`config.mk`:
```
export PLATFORM = asap7
export DESIGN_NAME = fetch_sequencer
export DESIGN_NICKNAME = d
export VERILOG_FILES = /design/src/rtl/fetch_sequencer_pkg.sv /design/src/rtl/fetch_sequencer_next_pc_mux.sv /design/src/rtl/fetch_sequencer.sv
export SDC_FILE = /design/constraint.sdc
export NUM_CORES = 1
export LEC_CHECK = 0
export ABC_AREA = 1
export BUFFER_PORTS_ARGS = -buffer_cell BUFx4_ASAP7_75t_R
export CORE_MARGIN = 1.5
export CORE_UTILIZATION = 30
export CORNER = TC
export CTS_CLUSTER_SIZE = 20
export DETAILED_ROUTE_END_ITERATION = 8
export PLACE_DENSITY_LB_ADDON = 0.08
export SKIP_CTS_REPAIR_TIMING = 1
export SLEW_MARGIN = 40
export SYNTH_ARGS = -nofsm -noshare
export SYNTH_HDL_FRONTEND = slang
export SYNTH_SLANG_ARGS = --single-unit
```
`constraint.sdc`:
```
# times in ps, capacitances in fF
create_clock -name clk -period 370 [get_ports clk]
set_input_delay 92.5 -clock clk [delete_from_list [all_inputs] [get_ports clk]]
set_output_delay 92.5 -clock clk [all_outputs]
set_load 3 [all_outputs]
```
`src/rtl/fetch_sequencer_pkg.sv`:
```
// Shared fetch/core definitions: FSM encoding, alignment mask, default boot PC.
package cpu_defs;

    typedef enum logic [1:0] {
        S_BOOT  = 2'd0,
        S_RUN   = 2'd1,
        S_REDIR = 2'd2
    } fetch_state_e;

    localparam logic [31:0] INSTR_ALIGN_MASK = 32'hFFFF_FFFC;
    localparam logic [31:0] DEFAULT_RESET_PC = 32'h0000_0000;

    // Force an address onto a word boundary.
    function automatic logic [31:0] align_addr(input logic [31:0] addr);
        return addr & INSTR_ALIGN_MASK;
    endfunction

endpackage

```
`src/rtl/fetch_sequencer_next_pc_mux.sv`:
```
// Next-PC selection for the fetch stage (purely combinational).
// Branch (older instr, resolved in EX) beats jump (ID); any redirect beats stall.
module next_pc_mux
    import cpu_defs::*;
(
    input  logic [31:0] pc,
    input  logic        branch_taken,
    input  logic [31:0] branch_target,
    input  logic        jump,
    input  logic [31:0] jump_target,
    input  logic        stall,
    input  logic        imem_ready,
    output logic [31:0] next_pc,
    output logic        redirect,
    output logic [31:0] redirect_target,
    output logic        misalign
);

    logic [31:0] raw_target;

    // Pick the redirect source and align it; flag any dropped low bits.
    always_comb begin
        raw_target      = branch_taken ? branch_target : jump_target;
        redirect        = branch_taken | jump;
        redirect_target = align_addr(raw_target);
        misalign        = redirect & (raw_target[1:0] != 2'b00);
    end

    // PC only moves when imem has completed the current request.
    always_comb begin
        next_pc = pc;
        if (imem_ready) begin
            if (redirect)
                next_pc = redirect_target;
            else if (!stall)
                next_pc = pc + 32'd4;
        end
    end

endmodule

```
`src/rtl/fetch_sequencer.sv`:
```
// Program counter owner and instruction-fetch sequencer for the 5-stage core.
// Holds imem_addr stable across an unfinished request; a redirect that arrives
// while imem is busy is parked in pend_pc and applied when the request completes.
module fetch_sequencer
    import cpu_defs::*;
#(
    parameter logic [31:0] RESET_PC = DEFAULT_RESET_PC
) (
    input  logic        clk,
    input  logic        rst,
    input  logic        stall,
    input  logic        branch_taken,
    input  logic [31:0] branch_target,
    input  logic        jump,
    input  logic [31:0] jump_target,
    output logic        imem_req,
    output logic [31:0] imem_addr,
    input  logic        imem_ready,
    output logic        if_valid,
    output logic [31:0] pc,
    output logic [31:0] pc_plus_4,
    output logic        flush_if,
    output logic        flush_id,
    output logic        misalign
);

    fetch_state_e state, state_next;
    logic [31:0]  pend_pc, pend_pc_next, pc_next;

    logic [31:0]  mux_next_pc, redirect_target;
    logic         redirect, mux_misalign;

    next_pc_mux u_next_pc_mux (
        .pc              (pc),
        .branch_taken    (branch_taken),
        .branch_target   (branch_target),
        .jump            (jump),
        .jump_target     (jump_target),
        .stall           (stall),
        .imem_ready      (imem_ready),
        .next_pc         (mux_next_pc),
        .redirect        (redirect),
        .redirect_target (redirect_target),
        .misalign        (mux_misalign)
    );

    assign imem_addr = pc;
    assign pc_plus_4 = pc + 32'd4;

    // State, PC and parked redirect target registers.
    always_ff @(posedge clk) begin
        if (rst) begin
            state   <= S_BOOT;
            pc      <= RESET_PC;
            pend_pc <= 32'h0000_0000;
        end else begin
            state   <= state_next;
            pc      <= pc_next;
            pend_pc <= pend_pc_next;
        end
    end

    // Next-state and fetch/flush outputs.
    always_comb begin
        state_next   = state;
        pc_next      = pc;
        pend_pc_next = pend_pc;
        imem_req     = 1'b0;
        if_valid     = 1'b0;
        flush_if     = 1'b0;
        flush_id     = 1'b0;
        misalign     = 1'b0;
        case (state)
            S_BOOT: begin
                // One idle cycle out of reset before the first request.
                state_next = S_RUN;
            end
            S_RUN: begin
                imem_req = 1'b1;
                flush_if = redirect;
                flush_id = branch_taken;
                misalign = mux_misalign;
                if (redirect && !imem_ready) begin
                    pend_pc_next = redirect_target;
                    state_next   = S_REDIR;
                end else begin
                    pc_next = mux_next_pc;
                end
                if_valid = imem_ready & ~redirect & ~stall;
            end
            S_REDIR: begin
                // Everything fetched here is wrong-path; if_valid stays low.
                imem_req = 1'b1;
                flush_if = redirect;
                flush_id = branch_taken;
                misalign = mux_misalign;
                if (redirect)
                    pend_pc_next = redirect_target;
                if (imem_ready) begin
                    // A redirect arriving on the completing cycle is the newest one.
                    pc_next    = redirect ? redirect_target : pend_pc;
                    state_next = S_RUN;
                end
            end
            default: begin
                state_next = S_BOOT;
            end
        endcase
    end

endmodule

```
==> results of run 1 <==
==> final timing paths <==
check	to	slack [ps]	cells after the start	start
worst min register to register	pend_pc[26]	60	1	pend_pc[26]
worst min-delay path	pend_pc[26]	60	1	pend_pc[26]
worst max-delay path	pc_plus_4[27]	-48	9	imem_addr[2]
worst max register to register	imem_addr[1]	38	9	state[1]
==> power breakdown <==
group / switching [mW] / internal, mW
logic: 0.142 / 0.139
registers: 0.0205 / 0.241
clock network: 0.0829 / 0.0861
total: 0.245 / 0.465
==> routing by layer <==
layer,GRT usage [%],vias to the layer above
M1,-,2700
M2,18.41,3704
M3,13.49,387
M4,2.529,93
M5,2.104,0
M6,0,0
M7,0,-
==> cell families (layout without fill, tap and decap cells) <==
group	Yosys count	in the layout
AOI/OAI and AO/OA	238	238
DFF	66	66
buffers and inverters	146	337
and+or+nand+nor	244	244
xor gates and xnor gates	12	12
==> worst max-delay path, stage by stage, from the launching register on <==
cell and delay, ps:
DFFHQNx1 64, NOR2x2 24, NAND2x2 27, BUFx6f 26
NOR2x2 11, AND2x4 24, NAND2x2 18, OAI21x1 16
AND2x2 26, BUFx6f 18
==> per-stage QoR <==
stage | hold WS, ps | utilization, % | instances | total power [mW]
2_1_floorplan | 56.40 | - | 706 | 0.4504
3_3_place_gp | 59.02 | 37.21 | 945 | 0.5291
3_5_place_dp | 59.38 | 37.21 | 945 | 0.5300
4_1_cts | 59.94 | 37.92 | 961 | 0.6933
5_1_grt | 60.12 | 40.86 | 1017 | 0.7346
6_report | 59.77 | 40.86 | 1017 | 0.7107
==> Yosys cell counts, types with 4 or more instances <==
| cell | number | share of area, % |
|---|---|---|
| OA21x2 | 36 | 4.5 |
| BUFx2 | 63 | 5.6 |
| AO21x1 | 65 | 6.9 |
| NAND3x1 | 4 | 0.78 |
| OAI21x1 | 38 | 5.4 |
| INVx2 | 4 | 0.28 |
| BUFx6f | 7 | 1.2 |
| NOR3x1 | 5 | 0.98 |
| NOR2x1 | 76 | 8.1 |
| OR3x1 | 14 | 1.5 |
| AOI221x1 | 30 | 7.5 |
| BUFx3 | 7 | 0.75 |
| NOR2x2 | 5 | 0.89 |
| OA211x2 | 9 | 1.3 |
| AND2x2 | 62 | 6.6 |
| NAND2x2 | 6 | 1.1 |
| XOR2x2 | 12 | 2.3 |
| DFFHQNx1 | 66 | 23 |
| INVx1 | 61 | 3.3 |
| AOI21x1 | 59 | 8.4 |
| AND3x1 | 10 | 1.1 |
| AND4x1 | 5 | 0.62 |
| NAND2x1 | 47 | 5.0 |
==> placed cells by master, fill, tap and decap left out <==
master,netlist,final
AOI221x1,30,30
BUFx3,7,72
NAND2x1,47,37
BUFx4f,0,4
DFFHQNx1,66,62
AND4x1,5,5
BUFx6f,7,33
NOR3x2,2,3
BUFx2,63,1
NOR2x1,76,69
DFFHQNx2,0,4
AOI21x1,59,59
INVx1,61,57
AOI211x1,1,1
INVx2,4,7
BUFx24,0,1
OR4x1,2,2
NOR2x2,5,12
NOR3x1,5,4
NAND3x2,0,1
INVx3,1,5
INVx4,3,3
OA211x2,9,9
NAND3x1,4,3
OR2x2,3,3
AND3x1,10,10
OR3x1,14,14
OA21x2,36,36
AND2x2,62,56
BUFx4,0,154
OAI21x1,38,38
XOR2x2,12,12
NAND2x2,6,16
AO21x1,65,65
AND2x4,3,9
==> state kept, by name, summed over array words and instances (netlist names) <==
| register | count |
|---|---|
| state | 2 |
| pend_pc | 32 |
| imem_addr | 32 |
==> final cells by class <==
class / count / area [sq um] / share of cell area, %
multi-input cells: 494 / 54.88 / 50.34
repair buffers: 252 / 26.14 / 23.98
flip-flops and latches: 66 / 19.30 / 17.71
well taps: 120 / 3.499 / 3.210
inverters: 69 / 3.310 / 3.036
clock buffers: 13 / 1.662 / 1.525
clock inverters: 3 / 0.2187 / 0.2006
==> results.md, run 1 <==
* Clock root buffer: BUFx4
* HP Class: flip-flop to flip-flop
* HPWL Detailed at around 1900 microns
* Pre-CTS WS at 9.792 ps
* Area share of fa/ha/maj cells after synthesis at 0%
* I/O Buffers at 170
* Slew @ Worst Pin at approximately 150 ps
* Largest net degree at the start of global routing at 50
* Core area at 266.8 sq um
* Die height at around 20 microns
* Initial DRC Count at 41
* Crit path DAT at between 300 and 400 ps
* Routed len/inst at 2.412 microns
* Post-synth net total at 776
* Clock Path Buffers at 2
* Worst Setup Start Kind: flip-flop
* Register area share after synthesis at between 20% and 30%
* H-tree levels at 3
* Remaining DRCs at 0
* Area growth from synthesis to layout at 32.97%
* RD Place Congestion at 0.5762
* DR WL M4 at 179 microns
* Post-Route WL at 2453 microns
* Row count at 60
* Design area at 109.0 sq um
* Crit share post-route at 112.9%
* Ant. Diodes at 0
* Maxcap violations at 0
* Io pins at 171
* Ys flop type: DFFHQNx1
* Mean Syn Cell Area at roughly 0.12 sq um
* Via-per-instance ratio at about 6.8
* Kind of critical path: flip-flop to primary output
* Peak supply drop at 2851 uV
* Number of global-route vias before repair at 6260
* Die X at 19.53 microns
* Grt total ovfl at 0
* Final setup vio count at 25
* Routed vias at 6884
* Fraction of layout cells with a size suffix above 1 at 49.16%
* Clock slew at reported path FFs at between 20 and 25 ps
* Final number of hold-violating endpoints at 0
* Main combinational cell family by area after synthesis: compound AO/OA/AOI/OAI gates
* Simple-gate share of the synthesized area at ~28%
* Cell leakage power at 109.5 nW
* First-pass GRT wire length at 3625 microns
* Worst-Skew Late Latency at 65 ps
* Yosys warns at 1
* Global-route usage over all layers at 7.453%
* Final setup TNS at -741.1 ps
* Slew Limit Fails at 0
* Async SR Flop Fraction at 0%
* Clk sinks at 66
* Failing checks: setup timing
* Fin nets at 962
* Filler cell count at 1436
* XOR/XNOR Fraction of Synth Area at 2.348%
* Routed length on M2 at 1100 microns
* Synth cell types at 30
* TritonCTS clock tree: done
* Status: complete, but fails checks
* WL M3 at 1087 microns
* Relative slew slack at 52.03%
* Synth Register Bits at 66
* PwrDens at 6519 nW/um^2
* Detail Route Antenna Nets at 0
* Top sig layer: M5
* Starting Density at 30.73%
* CP max FO at 5
* RSZ-0062 raised after global routing: true
* Compound-Gate Fraction of Synth Area at between 30% and 40%
* Initial DRT Pass Iterations at 3
* Total die area at 381.5 sq um
* Final Worst Setup Slack at -47.81 ps
* Mapped Cells at a little over 700
* Worst setup EP type: primary output
* CTS Buf Count at 9
* Placed cell areas at approximately 99 sq um
* Max Freq at 2393 MHz
* Synthesized cell area at 81.98 sq um
* CP required at around 280 ps
* Clock period minus worst slack at 417.8 ps
* Clock Skew at 4.891 ps
Power figures use the tool's default switching activity.
==> inputs of run 2 (changes only) <==
--- a/config.mk
+++ b/config.mk
@@ -12,7 +12,7 @@
 export CORNER = TC
 export CTS_CLUSTER_SIZE = 20
 export DETAILED_ROUTE_END_ITERATION = 8
-export PLACE_DENSITY_LB_ADDON = 0.08
+export PLACE_DENSITY = 0.58
 export SKIP_CTS_REPAIR_TIMING = 1
 export SLEW_MARGIN = 40
 export SYNTH_ARGS = -nofsm -noshare
==> results.md, run 2 (synthesis results as in run 1) <==
* Clk sinks at 66 (unchanged)
* Slew @ Worst Pin at 144.0 ps (was 153.5 ps)
* Final non-filler cell total at 1003 (was 1017)
* Placed cell areas at 99.20 sq um (was 99.29 sq um)
* Relative slew slack at 55.00% (was 52.03%)
* Global-route usage over all layers at 7.033% (was 7.453%)
* Initial DRC Count at 103 (was 41)
* Total die area at 381.5 sq um (unchanged)
* Clock Skew at 4.116 ps (was 4.891 ps)
* Peak supply drop at 2461 uV (was 2851 uV)
* CTS Buf Count at 9 (unchanged)
* Initial DRT Pass Iterations at 4 (was 3)
* Kind of cell adding the most delay to the critical path: simple AND/OR/NAND/NOR gates (unchanged)
* Clock root buffer: BUFx4 (unchanged)
* RSZ-0062 raised after global routing: true (unchanged)
* Worst path slowest cell: DFFHQNx1 (unchanged)
* Row count at 60 (unchanged)
* PwrDens at 6575 nW/um^2 (was 6519 nW/um^2)
* Die height at 19.53 microns (unchanged)
* Cell leakage power at 105.1 nW (was 109.5 nW)
* GRT M4 Usage at 2.358% (was 2.529%)
* Io pins at 171 (unchanged)
* Worst setup EP type: primary output (unchanged)
* H-tree levels at 3 (unchanged)
* Filler cell count at 1329 (was 1436)
* Largest net degree at the start of global routing at 43 (was 50)
* Grt total ovfl at 0 (unchanged)
* Worst Setup Start Kind: flip-flop (unchanged)
* M3 usage at 12.04% (was 13.49%)
* Crit path DAT at 315 ps (was 325 ps)
* CP max FO at 6 (was 5)
* Commonest non-fill, non-tap cells in the layout: 160 x BUFx4, 71 x NOR2x1, 65 x AO21x1, 65 x DFFHQNx1 (was 154 x BUFx4, 72 x BUFx3, 69 x NOR2x1)
* Pre-CTS WS at 15.91 ps (was 9.792 ps)
* Post-Route WL at 2284 microns (was 2453 microns)
* Via-per-instance ratio at 6.770 (was 6.769)
* Crit share post-route at 110.3% (was 112.9%)
* Final Worst Setup Slack at -37.94 ps (was -47.81 ps)
* M2 Usage GRT at 18.14% (was 18.41%)
* WHS at 59.45 ps (was 59.77 ps)
* Crit path buffers/inverters at 2 (unchanged)
* Core area at 266.8 sq um (unchanged)
* Status: complete, but fails checks (unchanged)
* Remaining DRCs at 0 (unchanged)
* RD Place Congestion at 0.5671 (was 0.5762)
* Clock period minus worst slack at 407.9 ps (was 417.8 ps)
* Number of global-route vias before repair at 6010 (was 6260)
* HP Class: flip-flop to flip-flop (unchanged)
* Ant. Diodes at 0 (unchanged)
* Most used routing layer: M2 (unchanged)
* Failing checks: setup timing (unchanged)
* CP max stage delay at 66 ps (was 64 ps)
* Design area at 106.9 sq um (was 109.0 sq um)
* Max Freq at 2451 MHz (was 2393 MHz)
* Clock slew at reported path FFs at 23 ps (was 24 ps)
* Area growth from synthesis to layout at 30.38% (was 32.97%)
* Starting Density at 30.73% (unchanged)
* Worst-Skew Late Latency at 64 ps (was 65 ps)
* Final number of hold-violating endpoints at 0 (unchanged)
* I/O Buffers at 170 (unchanged)
* Most common cell after layout, fill and taps aside: BUFx4 (unchanged)
* Detail Route Antenna Nets at 0 (unchanged)
* Kind of critical path: flip-flop to primary output (unchanged)
* Overall power at 702.8 uW (was 710.7 uW)
* HPWL Detailed at 1802 microns (was 1898 microns)
* Maxcap violations at 0 (unchanged)
* Final setup TNS at -607.5 ps (was -741.1 ps)
* Routed vias at 6790 (was 6884)
* Crit path cell chain: NOR2x1 -> NAND2x2 -> NOR3x2 -> BUFx3 -> XOR2x2 -> BUFx4 (was NOR2x2 -> NAND2x2 -> BUFx6f -> NOR2x2 -> AND2x4 -> NAND2x2 -> OAI21x1 -> AND2x2 -> BUFx6f)
* Clock Path Buffers at 2 (unchanged)
* Die X at 19.53 microns (unchanged)
* Routed len/inst at 2.277 microns (was 2.412 microns)
* CP required at 278 ps (about the same)
* First-pass GRT wire length at 3427 microns (was 3625 microns)
* Final setup vio count at 24 (was 25)
* Fraction of layout cells with a size suffix above 1 at 47.23% (was 49.16%)
* Slew Limit Fails at 0 (unchanged)
* TritonCTS clock tree: done (unchanged)
* Fin nets at 949 (was 962)
* Dpl cells at 946 (was 945)
* Final core utilization at 40.06% (was 40.86%)
run 2: changes by cell type in the layout (fill, tap and decap cells not counted), sizes merged:
cell	change
INV	-3
BUF	-11
run 2: worst reg2reg max path: stages, from the launching register on:
cell      delay (ps)
DFFHQNx1          65
INVx2             19
NOR2x1            30
NOR2x2            20
BUFx3             24
NOR3x2            34
INVx4             42
AO21x1            45
AO21x1            22
INVx1              8
run 2: layout make-up:
cell class	instances	area [sq um]	share of cell area, %
Tap cell	120	3.499	3.274
Inverter	69	3.281	3.069
Multi-Input combinational cell	494	54.30	50.80
Timing Repair Buffer	239	24.71	23.12
Sequential cell	66	19.26	18.02
Clock buffer	15	1.837	1.719
run 2: power by group:
part / switching (mW) / total, mW / internal [mW] / leakage, nW
clock network: 0.0791 / 0.169 / 0.0899 / 2.34
logic: 0.139 / 0.273 / 0.134 / 87.9
registers: 0.0200 / 0.260 / 0.241 / 14.9
total: 0.238 / 0.703 / 0.464 / 105
run 2: path summary, 6_finish.rpt:
path | start | endpoint | slack [ps] | cells after the start
hold reg to reg | pend_pc[26] | pend_pc[26] | 59 | 1
hold / removal | pend_pc[26] | pend_pc[26] | 59 | 1
setup reg to reg | state[1] | imem_addr[4] | 49 | 9
setup / recovery | imem_addr[4] | pc_plus_4[14] | -38 | 6
run 2: layer usage:
metal / wire length [microns] / vias to the layer above
M1: - / 2673
M2: 1041 / 3655
M3: 960 / 371
M4: 197 / 91
M5: 84 / 0
M6: 0 / 0
M7: 0 / -
==> inputs of run 3 (changes only) <==
--- a/config.mk
+++ b/config.mk
@@ -12,6 +12,7 @@
 export CORNER = TC
 export CTS_CLUSTER_SIZE = 20
 export DETAILED_ROUTE_END_ITERATION = 8
+export HOLD_SLACK_MARGIN = 5.0
 export PLACE_DENSITY = 0.58
 export SKIP_CTS_REPAIR_TIMING = 1
 export SLEW_MARGIN = 40
==> constraint.sdc (replaced) <==
# times in ps, capacitances in fF
create_clock -name clk -period 400 [get_ports clk]
set_input_delay 100 -clock clk [delete_from_list [all_inputs] [get_ports clk]]
set_output_delay 100 -clock clk [all_outputs]
set_load 3 [all_outputs]
==> results.md, run 3 (synthesis results as in run 1) <==
* Status: complete, but fails checks (unchanged)
* Failing checks: setup timing (unchanged)
* Clk pwr share at 24.4% (was 24.0%)
* Slew Limit Fails at 0 (unchanged)
* Starting Density at 30.73% (unchanged)
* Clock Path Buffers at 2 (unchanged)
* Cell leakage power at 101.9 nW (was 105.1 nW)
* RD Place Congestion at 0.5544 (was 0.5671)
* Post-Route WL at 2239 microns (was 2284 microns)
* Global-route usage over all layers at 6.856% (was 7.033%)
* Most common cell after layout, fill and taps aside: BUFx4 (unchanged)
* Via-per-instance ratio at 6.713 (was 6.770)
* Clock slew at reported path FFs at 22 ps (was 23 ps)
* Hold EP: pend_pc[26] (unchanged)
* WL M3 at 957 microns (was 960 microns)
* CP required at 300 ps (was 278 ps)
* Switching portion of total power at 33.56% (was 33.92%)
* Worst setup EP type: primary output (unchanged)
* CP max FO at 6 (unchanged)
* I/O Buffers at 170 (unchanged)
* Clock Skew at 4.429 ps (was 4.116 ps)
* Routed len/inst at 2.273 microns (was 2.277 microns)
* Die X at 19.53 microns (unchanged)
* First-pass GRT wire length at 3374 microns (was 3427 microns)
* Crit path DAT at 324 ps (was 315 ps)
* Ant. Diodes at 0 (unchanged)
* Routed vias at 6612 (was 6790)
* Hold path cells at 1 (unchanged)
* Final number of hold-violating endpoints at 0 (unchanged)
* Final Worst Setup Slack at -23.50 ps (was -37.94 ps)
* Core area at 266.8 sq um (unchanged)
* Psw at 217.0 uW (was 238.3 uW)
* Worst-Skew Late Latency at 64 ps (about the same)
* Final non-filler cell total at 985 (was 1003)
* Max Freq at 2361 MHz
* CTS Buf Count at 9 (unchanged)
* Hold Startpoint: pend_pc[26] (unchanged)
* RR Startpoint: state[0] (was state[1])
* R2R depth at 6 (was 9)
* Fraction of layout cells with a size suffix above 1 at 46.36% (was 47.23%)
* Number of global-route vias before repair at 5978 (was 6010)
* Worst reg2reg path endpoint: imem_addr[1] (was imem_addr[4])
* Clock period minus worst slack at 423.5 ps
* Initial DRT Pass Iterations at 4 (unchanged)
* Remaining DRCs at 0 (unchanged)
* Total die area at 381.5 sq um (unchanged)
* Io pins at 171 (unchanged)
* Maxcap violations at 0 (unchanged)
* Top sig layer: M5 (unchanged)
* Row count at 60 (unchanged)
* PwrDens at 6148 nW/um^2 (was 6575 nW/um^2)
* Comb power frac at 38.0% (was 38.9%)
* Fin nets at 931 (was 949)
* Initial DRC Count at 81 (was 103)
* Flop pwr share at 37.6% (was 37.1%)
* Pint at 429.5 uW (was 464.3 uW)
* Crit share post-route at 105.9%
* Kind of critical path: flip-flop to primary output (unchanged)
* Slew @ Worst Pin at 152.1 ps (was 144.0 ps)
* Clock root buffer: BUFx4 (unchanged)
* Worst Setup Start Kind: flip-flop (unchanged)
* Grt total ovfl at 0 (unchanged)
* Clk sinks at 66 (unchanged)
* WHS at 57.92 ps (was 59.45 ps)
* HP Class: flip-flop to flip-flop (unchanged)
* Detail Route Antenna Nets at 0 (unchanged)
* Relative slew slack at 52.48% (was 55.00%)
* H-tree levels at 3 (unchanged)
* Commonest non-fill, non-tap cells in the layout: 159 x BUFx4, 70 x NOR2x1, 65 x AO21x1 (was 160 x BUFx4, 71 x NOR2x1, 65 x AO21x1, 65 x DFFHQNx1)
* Dpl cells at 934 (was 946)
* Area growth from synthesis to layout at 28.28% (was 30.38%)
* Routed length on M2 at 1004 microns (was 1041 microns)
* Largest net degree at the start of global routing at 43 (unchanged)
* Die height at 19.53 microns (unchanged)
* RSZ-0062 raised after global routing: true (unchanged)
* DR WL M4 at 184 microns (was 197 microns)
* HPWL Detailed at 1778 microns (was 1802 microns)
* Peak supply drop at 2094 uV (was 2461 uV)
* Final setup vio count at 19 (was 24)
* TritonCTS clock tree: done (unchanged)
* R2r setup slk at 90 ps (was 49 ps)
-- run 3: cell type report --
cell class / count / area [sq um]
multi-input cells: 494 / 54.30
well taps: 120 / 3.499
inverters: 69 / 3.266
repair buffers: 221 / 22.92
flip-flops and latches: 66 / 19.30
fillers: 1326 / 161.6
clock buffers: 15 / 1.881
-- run 3: power by group through the flow --
stage | clock network, mW | registers (mW) | logic (mW)
2_1_floorplan | 0 | 0.248 | 0.168
3_3_place_gp | 0 | 0.251 | 0.233
3_5_place_dp | 0 | 0.251 | 0.233
4_1_cts | 0.160 | 0.243 | 0.234
5_1_grt | 0.165 | 0.244 | 0.257
6_report | 0.158 | 0.243 | 0.245
-- run 3: worst max-delay path by stage --
stage,from,to,depth (start not counted)
2_1_floorplan,branch_taken,misalign,6
3_3_place_gp,imem_addr[13],pc_plus_4[24],9
3_5_place_dp,branch_taken,pend_pc[29],10
4_1_cts,imem_addr[5],pc_plus_4[30],8
5_1_grt,imem_addr[2],pc_plus_4[29],7
6_report,imem_addr[5],pc_plus_4[29],7
-- run 3: per-stage QoR --
stage	instance area [sq um]	utilization, %	total power [mW]	TNS (ps)	worst slack [ps]
floorplan	81.98	-	0.4166	0	31.40
global placement	98.04	36.74	0.4836	0	32.23
detailed placement	98.04	36.74	0.4840	0	29.17
CTS	99.92	37.45	0.6363	-593.1	-41.91
global route	105.2	39.42	0.6671	-544.0	-36.76
finish	105.2	39.42	0.6466	-254.2	-23.50
-- run 3: critical path: stages, from the launching register on --
cell,delay [ps]
DFFHQNx1,68
NOR2x1,24
NAND2x2,38
NOR3x2,35
NAND2x2,28
OR2x2,26
AND2x4,20
BUFx6f,17
-- run 3: routing by layer --
metal  GRT usage (%)  vias to the layer above
M3             11.96                      334
M4             2.398                       89
M2             17.18                     3552
M5             2.176                        0
M7                 0                        -
M6                 0                        0
M1                 -                     2637
